==> config.mk <==
export PLATFORM = ihp-sg13g2
export DESIGN_NAME = ps2_key_sequencer
export DESIGN_NICKNAME = d
export VERILOG_FILES = /design/src/rtl/ps2_key_sequencer.sv
export SDC_FILE = /design/constraint.sdc
export NUM_CORES = 1
export LEC_CHECK = 0
export BUFFER_PORTS_ARGS = -buffer_cell sg13g2_buf_1
export CELL_PAD_IN_SITES_DETAIL_PLACEMENT = 1
export CELL_PAD_IN_SITES_GLOBAL_PLACEMENT = 1
export CORE_UTILIZATION = 39
export CTS_BUF_LIST = sg13g2_buf_8
export CTS_CLUSTER_DIAMETER = 50
export CTS_CLUSTER_SIZE = 6
export DETAILED_ROUTE_END_ITERATION = 8
export PLACE_DENSITY_LB_ADDON = 0.25
export SYNTH_ARGS = -nofsm -noshare
export SYNTH_HDL_FRONTEND = slang
export SYNTH_SLANG_ARGS = --single-unit
==> constraint.sdc <==
create_clock -name clock -period 3.72 [get_ports clock]
set_input_delay 0.744 -clock clock [delete_from_list [all_inputs] [get_ports clock]]
set_output_delay 0.744 -clock clock [all_outputs]
set_load 0.005 [all_outputs]
==> src/rtl/ps2_key_sequencer.sv <==
// ps2_key_sequencer: turns a stream of PS/2 scancode bytes into WASD key
// press/release events queued in a small FIFO. It also tracks which of the
// four keys are currently held.
// Build option: define PS2_TYPEMATIC_EN to queue every make byte, so that
// auto-repeats while a key is held are also queued. Without it, a make for a
// key that is already held is ignored.
//
// state   | meaning
// --------+------------------------------------------------------------
// IDLE    | no prefix pending; next plain byte is a make code
// BRK     | 0xF0 seen; next plain byte is a break code
// EXT     | 0xE0 seen; next plain byte is an extended make (dropped)
// EXT_BRK | 0xE0 and 0xF0 seen; next plain byte is an extended break (dropped)
module ps2_key_sequencer #(
    parameter int FIFO_DEPTH = 4
) (
    input  logic       clock,
    input  logic       reset,
    input  logic       scanValid,
    input  logic [7:0] scanCode,
    output logic       evtValid,
    input  logic       evtReady,
    output logic [7:0] evtCode,
    output logic       evtRelease,
    output logic [3:0] keyHeld,
    output logic       overflow
);

    localparam int PTR_W = $clog2(FIFO_DEPTH);
    localparam int CNT_W = PTR_W + 1;
    localparam logic [CNT_W-1:0] FULL_CNT = CNT_W'(FIFO_DEPTH);

    typedef enum logic [1:0] {IDLE, BRK, EXT, EXT_BRK} decState;

    decState          state;
    decState          stateNext;
    logic             evtFound;
    logic             evtIsBreak;
    logic [3:0]       keyOneHot;
    logic             qualified;
    logic             alreadyHeld;
    logic             pushReq;
    logic             pushOk;
    logic             pop;
    logic             full;
    logic [8:0]       fifoMem [FIFO_DEPTH];
    logic [PTR_W-1:0] rdPtr;
    logic [PTR_W-1:0] wrPtr;
    logic [CNT_W-1:0] count;
    logic [8:0]       head;

    // Decoder state register; only valid bytes move it.
    always_ff @(posedge clock) begin
        if (reset) state <= IDLE;
        else       state <= stateNext;
    end

    // Prefix tracking and detection of plain (non-prefix) make/break bytes.
    always_comb begin
        stateNext  = state;
        evtFound   = 1'b0;
        evtIsBreak = 1'b0;
        if (scanValid) begin
            case (state)
                IDLE: begin
                    if (scanCode == 8'hF0)      stateNext = BRK;
                    else if (scanCode == 8'hE0) stateNext = EXT;
                    else                        evtFound  = 1'b1;
                end
                BRK: begin
                    if (scanCode == 8'hE0) stateNext = EXT_BRK;
                    else if (scanCode != 8'hF0) begin
                        evtFound   = 1'b1;
                        evtIsBreak = 1'b1;
                        stateNext  = IDLE;
                    end
                end
                EXT: begin
                    if (scanCode == 8'hF0)      stateNext = EXT_BRK;
                    else if (scanCode != 8'hE0) stateNext = IDLE;
                end
                EXT_BRK: begin
                    if (scanCode != 8'hF0 && scanCode != 8'hE0) stateNext = IDLE;
                end
                default: stateNext = IDLE;
            endcase
        end
    end

    // Map the four tracked scancodes onto keyHeld bit positions (W A S D).
    always_comb begin
        keyOneHot = 4'b0000;
        case (scanCode)
            8'h1D:   keyOneHot = 4'b1000;
            8'h1C:   keyOneHot = 4'b0100;
            8'h1B:   keyOneHot = 4'b0010;
            8'h23:   keyOneHot = 4'b0001;
            default: keyOneHot = 4'b0000;
        endcase
    end

    assign qualified   = evtFound && (keyOneHot != 4'b0000);
    assign alreadyHeld = (keyHeld & keyOneHot) != 4'b0000;
`ifdef PS2_TYPEMATIC_EN
    assign pushReq = qualified;
`else
    assign pushReq = qualified && (evtIsBreak || !alreadyHeld);
`endif

    assign full     = (count == FULL_CNT);
    assign evtValid = (count != '0);
    assign pop      = evtValid && evtReady;
    assign pushOk   = pushReq && (!full || pop);
    assign head     = fifoMem[rdPtr];

    // Outputs come from stored entries; zeroed while the queue is empty.
    assign evtCode    = evtValid ? head[7:0] : 8'h00;
    assign evtRelease = evtValid ? head[8]   : 1'b0;

    // Held-key bitmap follows qualified events even when the FIFO drops them.
    always_ff @(posedge clock) begin
        if (reset) begin
            keyHeld <= 4'b0000;
        end else if (qualified) begin
            if (evtIsBreak) keyHeld <= keyHeld & ~keyOneHot;
            else            keyHeld <= keyHeld | keyOneHot;
        end
    end

    // Event FIFO: pointers wrap naturally, count separates full from empty.
    always_ff @(posedge clock) begin
        if (reset) begin
            rdPtr <= '0;
            wrPtr <= '0;
            count <= '0;
        end else begin
            if (pushOk) begin
                fifoMem[wrPtr] <= {evtIsBreak, scanCode};
                wrPtr          <= wrPtr + 1'b1;
            end
            if (pop) rdPtr <= rdPtr + 1'b1;
            case ({pushOk, pop})
                2'b10:   count <= count + 1'b1;
                2'b01:   count <= count - 1'b1;
                default: count <= count;
            endcase
        end
    end

    // Sticky flag for events lost to a full queue.
    always_ff @(posedge clock) begin
        if (reset)                         overflow <= 1'b0;
        else if (pushReq && full && !pop)  overflow <= 1'b1;
    end

endmodule
==> flow_summary.yaml, run 1 <==
die:
  fp.dieArea_um2: 20610
  design.portCount: 27
  coreArea_um2: 11430
  core.rowCount: 28
  dieWidth_um: 143.6
  floorplan.initialDensity_pct: 40.21
  die_height_um: 143.6
  num_tap_cells: 0
power_and_ir_drop:
  sw_frac_of_total_pct: 14.46
  power.density_nw_per_um2: 208.9
  vdd_ir_drop_max_mv: 1.203
  switchingPower_uw: 162.2
  combPwrFrac_pct: 3.0
  power.clock.fraction_pct: 28.6
  static-leakage-power_nw: 372.9
  power_mw: 1.122
  internal_power_uw: 959.3
  power_frac_seq_pct: 68.5
logic_synthesis:
  post_synth_xor_area_fraction_pct: 1.579
  cell_types_occupying_the_most_area_after_synthesis: "sg13g2_dfrbpq_1 (55%), sg13g2_mux2_1 (9.9%), sg13g2_mux4_1 (7.5%)"
  post_synth_num_cell_types: 30
  synth_top_cells_by_count: "sg13g2_dfrbpq_1 (52), sg13g2_mux2_1 (25), sg13g2_and2_1 (16), sg13g2_nor2_1 (15)"
  muxShareOfSynthArea_pct: 17.33
  synthSimpleGateAreaFrac_pct: 18.16
  yosys.cell_count.top_type: "sg13g2_dfrbpq_1"
  main_combinational_cell_family_by_area_after_synthesis: "simple AND/OR/NAND/NOR gates"
  synth_top_flop_cell: "sg13g2_dfrbpq_1"
  avgSynthCellArea_um2: 20.80
  yosys.area.top_type_share_pct: 55.43
  synth-seq-area-share_pct: 55.43
  synth-compound-area-share_pct: 3.711
  yosysWarningCount: 1
  synth_top_cell_by_area: "sg13g2_dfrbpq_1"
  syn-cell-area_um2: 4596
  synth_cells: 221
  postSynthRegisterBits: 52
sta:
  timing.final.crit_period_ns: 2.402
  final_number_of_setup_violating_endpoints: 0
  post-route-period-util_pct: 64.58
  number_of_pins_with_negative_max_slew_slack_in_the_final_report: 0
  postLayoutSetupSlackWorst_ns: 1.318
  rsz0062_at_grt: "false"
  drv_fanout: 0
  finClkSkew_ns: 0.004263
  max-slew-margin-rel_pct: 81.91
  setup_total_negative_slack_ns: 0
  final_hold_viol_count: 0
  worst_slew_pin_slew_ns: 0.4536
  maxClockFrequency_ghz: 0.4163
cts:
  worst_skew_pair.late_latency_ns: 0.18
  postCtsSetupRepairBufs: 0
  cts-root-buf: "sg13g2_buf_8"
  cts_max_level: 3
  cts_hold_buf: 0
  cts_tree: "built"
  post_cts_resize_count: 0
  cts_buffer_depth: 2
  clkSlewWorstSetupHoldPaths_ns: 0.03
  clock_sinks: 52
  tritoncts_buffer_count: 9
status:
  run_status: "finished clean"
finish:
  finish.utilization_pct: 46.98
  layout.cells.non_filler: 312
  multi_input_comb_area_um2: 1874
  finalNetCount: 322
  drive_above_1_share_pct: 3.846
  final-seq-area_um2: 2547
  insertedDiodeCount: 0
  syn_to_final_growth_pct: 16.86
  num-fill-cells: 766
routing:
  num_vias: 1734
  vias_per_cell: 5.558
  number_of_drc_markers_after_the_initial_detailed_route_iteration: 108
  drt-pass1-iter-count: 4
  postRouteWirelength_um: 7582
  remaining_drc_errors: 0
  drtAntennaViolNets: 0
  routed_wire_length_per_instance_um: 24.30
grt:
  grt_max_degree: 9
  global_route.usage.total_pct: 5.601
  grt_pass1_vias: 1960
  grt_overflow: 0
  grt_antenna_before_repair: 0
  global_route_wire_length_before_repair_um: 12590
place:
  numPortBuffers: 26
  globalplace.congestion: 0.4809
  preCtsSetupSlack_ns: 1.132
  dp_cells: 299
  place_hpwl_um: 5826
critical_path:
  crit_path_start_kind: "input pin"
  cp.required_ns: 3.77
  crit_chain: "buf_1, nand3b_1, nor4_2, a21o_1, nand4_1, nor4_2, buf_1, mux2_1"
  worst_ep_arrival_time_ns: 2.46
  cpPeakStageDelay_ns: 0.31
  critical_path_peak_fanout: 8
  end_kind: "flip-flop"
  timing.setup.critical_path_class: "input pin to flip-flop"
  crit_path_top_delay_cell: "sg13g2_nand4_1"
job:
  cap_viol_max_count: 0
hold_path:
  hp-class: "flip-flop to flip-flop"
## placed cells by master, fill, tap and decap left out, types with 3 or more instances in the layout
master and instances:
sg13g2_dfrbpq_1 52, sg13g2_tiehi 52, sg13g2_buf_1 39, sg13g2_mux2_1 25, sg13g2_and2_1 16, sg13g2_nor2_1 15
sg13g2_inv_1 14, sg13g2_nor3_1 11, sg13g2_nand2_1 11, sg13g2_nand3_1 9, sg13g2_mux4_1 9, sg13g2_o21ai_1 9
sg13g2_buf_8 9, sg13g2_a21oi_1 7, sg13g2_nand2b_1 6, sg13g2_nand3b_1 5, sg13g2_nor4_1 4, sg13g2_xnor2_1 3
## kinds of logic after synthesis
kind of cell	count (synthesis)
flip-flops	52
XOR/XNOR	5
multiplexers	34
buffers and inverters	22
other	1
AND/OR/NAND/NOR	89
AO/OA/AOI/OAI	18
## power by group through the flow
| stage | clock network (mW) | logic [mW] | registers, mW |
|---|---|---|---|
| after floorplan | 0 | 0.0239 | 0.774 |
| after global placement | 0 | 0.0322 | 0.775 |
| after detailed placement | 0 | 0.0329 | 0.775 |
| after CTS | 0.330 | 0.0330 | 0.768 |
| after global routing | 0.351 | 0.0384 | 0.768 |
| final | 0.320 | 0.0336 | 0.768 |
## area by class of cell
cell class	count	share of cell area, %
sequential	52	47.43
multi-input combinational	146	34.90
tie	52	7.027
timing repair buffer	39	5.270
clock buffer	9	3.953
inverter	10	1.014
clock inverter	4	0.4054
## metrics by stage
stage	instance area, um2	hold slack, ns
6_report	5371	0.2751
3_5_place_dp	5137	0.2662
2_1_floorplan	4966	0.2541
4_1_cts	5371	0.2769
5_1_grt	5371	0.2936
3_3_place_gp	5137	0.2661
## critical path, delay by kind of cell
| kind | cells | cell delay, ns |
|---|---|---|
| and+or+nand+nor | 4 | 0.95 |
| buffers and inverters | 2 | 0.43 |
| muxes | 1 | 0.22 |
| AOI/OAI and AO/OA | 1 | 0.11 |
## per-layer routing
metal   part of all wire [%]  up-vias  track usage [%]  routed length (um)
Metal5                     0        -                0                   0
Metal4                  0.91        0                0                  69
Metal3                    44       13            8.624                3302
Metal2                    56      766            14.44                4211
Metal1                     -      955                -                   -
## sequential cells by signal, indices dropped and copies added (netlist names), named ones only
name / count
rdPtr: 2
fifoMem: 36
keyHeld: 4
overflow: 1
count: 3
state: 2
wrPtr: 2
## final timing paths
path	from	end	slack (ns)	cells past startpoint
setup / recovery	scanCode[2]	fifoMem[1][2]	1.32	8
hold / removal	fifoMem[2][6]	fifoMem[2][6]	0.28	1
setup reg to reg	state[1]	fifoMem[1][2]	2.11	5
hold reg to reg	fifoMem[2][6]	fifoMem[2][6]	0.28	1
No activity file was read; power rests on OpenSTA's default activity.
==> run 2: changes to the inputs <==
Clock period 3.72 ns to 2.4 ns, I/O delays scaled along.
==> run 2 against run 1 <==
Final area up 0.78%. Final cell count up 1.6%. Die area unchanged. Clock skew down 0.0011 ns. Count of clock-buffer cells in the layout unchanged. Global-route usage down 0.060 points. Critical path depth up 2. First-iteration DRC count down 13%. Register-to-register slack worse by 1.2 ns. Core utilization up 0.37 points. Critical endpoint is now count[0]. Largest power group unchanged. Highest routed layer unchanged.
==> flow_summary.yaml, run 2 (synthesis gave the netlist of run 1 again) <==
sta:
  postLayoutSetupSlackWorst_ns: 0.3837
  rsz0062_at_grt: "false"
  drv_fanout: 0
  setup_total_negative_slack_ns: 0
  maxClockFrequency_ghz: 0.4959
  final_number_of_setup_violating_endpoints: 0
  final_hold_viol_count: 0
  worst_slew_pin_slew_ns: 0.3763
  post-route-period-util_pct: 84.01
  timing.final.crit_period_ns: 2.016
  finClkSkew_ns: 0.003168
  number_of_pins_with_negative_max_slew_slack_in_the_final_report: 0
  max-slew-margin-rel_pct: 84.99
cts:
  clkSlewWorstSetupHoldPaths_ns: 0.03
  worst_skew_pair.late_latency_ns: 0.18
  cts_tree: "built"
  clock_sinks: 52
  cts_hold_buf: 0
  cts-root-buf: "sg13g2_buf_8"
  tritoncts_buffer_count: 9
  cts_max_level: 3
  cts_buffer_depth: 2
  post_cts_resize_count: 0
  postCtsSetupRepairBufs: 0
finish:
  finalNetCount: 327
  num-fill-cells: 756
  final_cell_mix: "sg13g2_dfrbpq_1 (52), sg13g2_tiehi (52), sg13g2_buf_1 (41)"
  finalInstanceArea_um2: 5412
  syn_to_final_growth_pct: 17.77
  insertedDiodeCount: 0
  register_name_with_the_most_flops: "fifoMem"
  drive_above_1_share_pct: 4.732
  largestRegisters: "fifoMem (36), keyHeld (4), count (3)"
  largest_register_ffs: 36
critical_path:
  reg2reg_to: "count[0]"
  end_kind: "flip-flop"
  worst_ep_arrival_time_ns: 2.05
  critical_path_peak_fanout: 8
  rr_startpoint: "state[1]"
  r2r.worst_path.cells: 7
  reg2reg_setup_slack_ns: 0.89
  crit_path_start_kind: "input pin"
  worstSetupStartpoint: "scanCode[2]"
  cp.required_ns: 2.44
  timing.setup.critical_path_class: "input pin to flip-flop"
die:
  floorplan.initialDensity_pct: 40.21
  die_height_um: 143.6
  design.portCount: 27
  dieWidth_um: 143.6
  core.rowCount: 28
  fp.dieArea_um2: 20610
  num_tap_cells: 0
  coreArea_um2: 11430
place:
  numPortBuffers: 26
  place_hpwl_um: 5744
  preCtsSetupSlack_ns: 0.2479
  globalplace.congestion: 0.4679
  post_dp_cell_area_um2: 5178
routing:
  routed_wire_length_per_instance_um: 24.01
  vias_per_cell: 5.571
  postRouteWirelength_um: 7610
  drt-pass1-iter-count: 4
  drtAntennaViolNets: 0
  detailroute.wirelength.metal4_um: 78
  num_vias: 1766
  number_of_drc_markers_after_the_initial_detailed_route_iteration: 94
  highest-signal-layer: "Metal4"
  wl_metal2_um: 4218
  remaining_drc_errors: 0
  metal3_wirelength_um: 3314
hold_path:
  hold_path_sink: "fifoMem[2][7]"
  worst_hold_path.num_cells: 1
  hp-class: "flip-flop to flip-flop"
  min_from: "fifoMem[2][7]"
job:
  cap_viol_max_count: 0
grt:
  grt_max_degree: 9
  global_route.usage.total_pct: 5.541
  global_route_wire_length_before_repair_um: 12220
  grt_pass1_vias: 1922
  grt_antenna_before_repair: 0
  grt_overflow: 0
status:
  run_status: "finished clean"
power_and_ir_drop:
  vdd_ir_drop_max_mv: 2.615
  static-leakage-power_nw: 372.0
  power.density_nw_per_um2: 321.7
## run 2: cell types whose count changed in the layout (fill, tap and decap cells not counted), sizes merged
cell	previous run	this run
buf	48	53
## run 2: worst max path at each step
stage	endpoint	slack [ns]	cells after the start
after detailed placement	count[1]	0.25	10
final	count[0]	0.38	10
after CTS	count[1]	0.40	10
after floorplan	fifoMem[1][0]	0.57	8
after global routing	count[0]	0.20	10
after global placement	count[1]	0.31	10
## run 2: report_power, final
group          switching, mW  internal [mW]
Sequential           0.00427           1.19
Clock                  0.218          0.281
Combinational         0.0314         0.0201
Total                  0.254           1.49
## run 2: area by class of cell
| class | instances | area [um2] | area share [%] |
|---|---|---|---|
| multi-input cells | 146 | 1874 | 34.63 |
| repair buffers | 44 | 324.8 | 6.001 |
| tie cells | 52 | 377.4 | 6.973 |
| clock inverters | 4 | 21.77 | 0.4023 |
| inverters | 10 | 54.43 | 1.006 |
| clock buffers | 9 | 212.3 | 3.922 |
| flip-flops and latches | 52 | 2547 | 47.07 |
## run 2: worst max-delay path, cell delays in order
cell and delay [ns]:
sg13g2_buf_1 0.13, sg13g2_nand3b_1 0.21, sg13g2_nor4_2 0.19, sg13g2_a21o_1 0.12, sg13g2_nand4_1 0.25, sg13g2_buf_1 0.18
sg13g2_buf_1 0.15, sg13g2_mux2_1 0.16, sg13g2_nand3_1 0.09, sg13g2_nor3_1 0.10
## run 2: stage by stage
stage                     hold WS [ns]  std cells  util (%)  power (mW)
after CTS                       0.2770        317     47.35       1.753
after global routing            0.2891        317     47.35       1.792
after detailed placement        0.2671        304     45.30       1.252
after floorplan                 0.2541        272         -       1.237
after global placement          0.2641        304     45.30       1.251
final                           0.2722        317     47.35       1.741
## run 2: layer usage
layer / up-vias / GRT usage (%)
Metal5: - / 0
Metal4: 0 / 0
Metal3: 20 / 8.291
Metal2: 785 / 14.60
Metal1: 961 / -
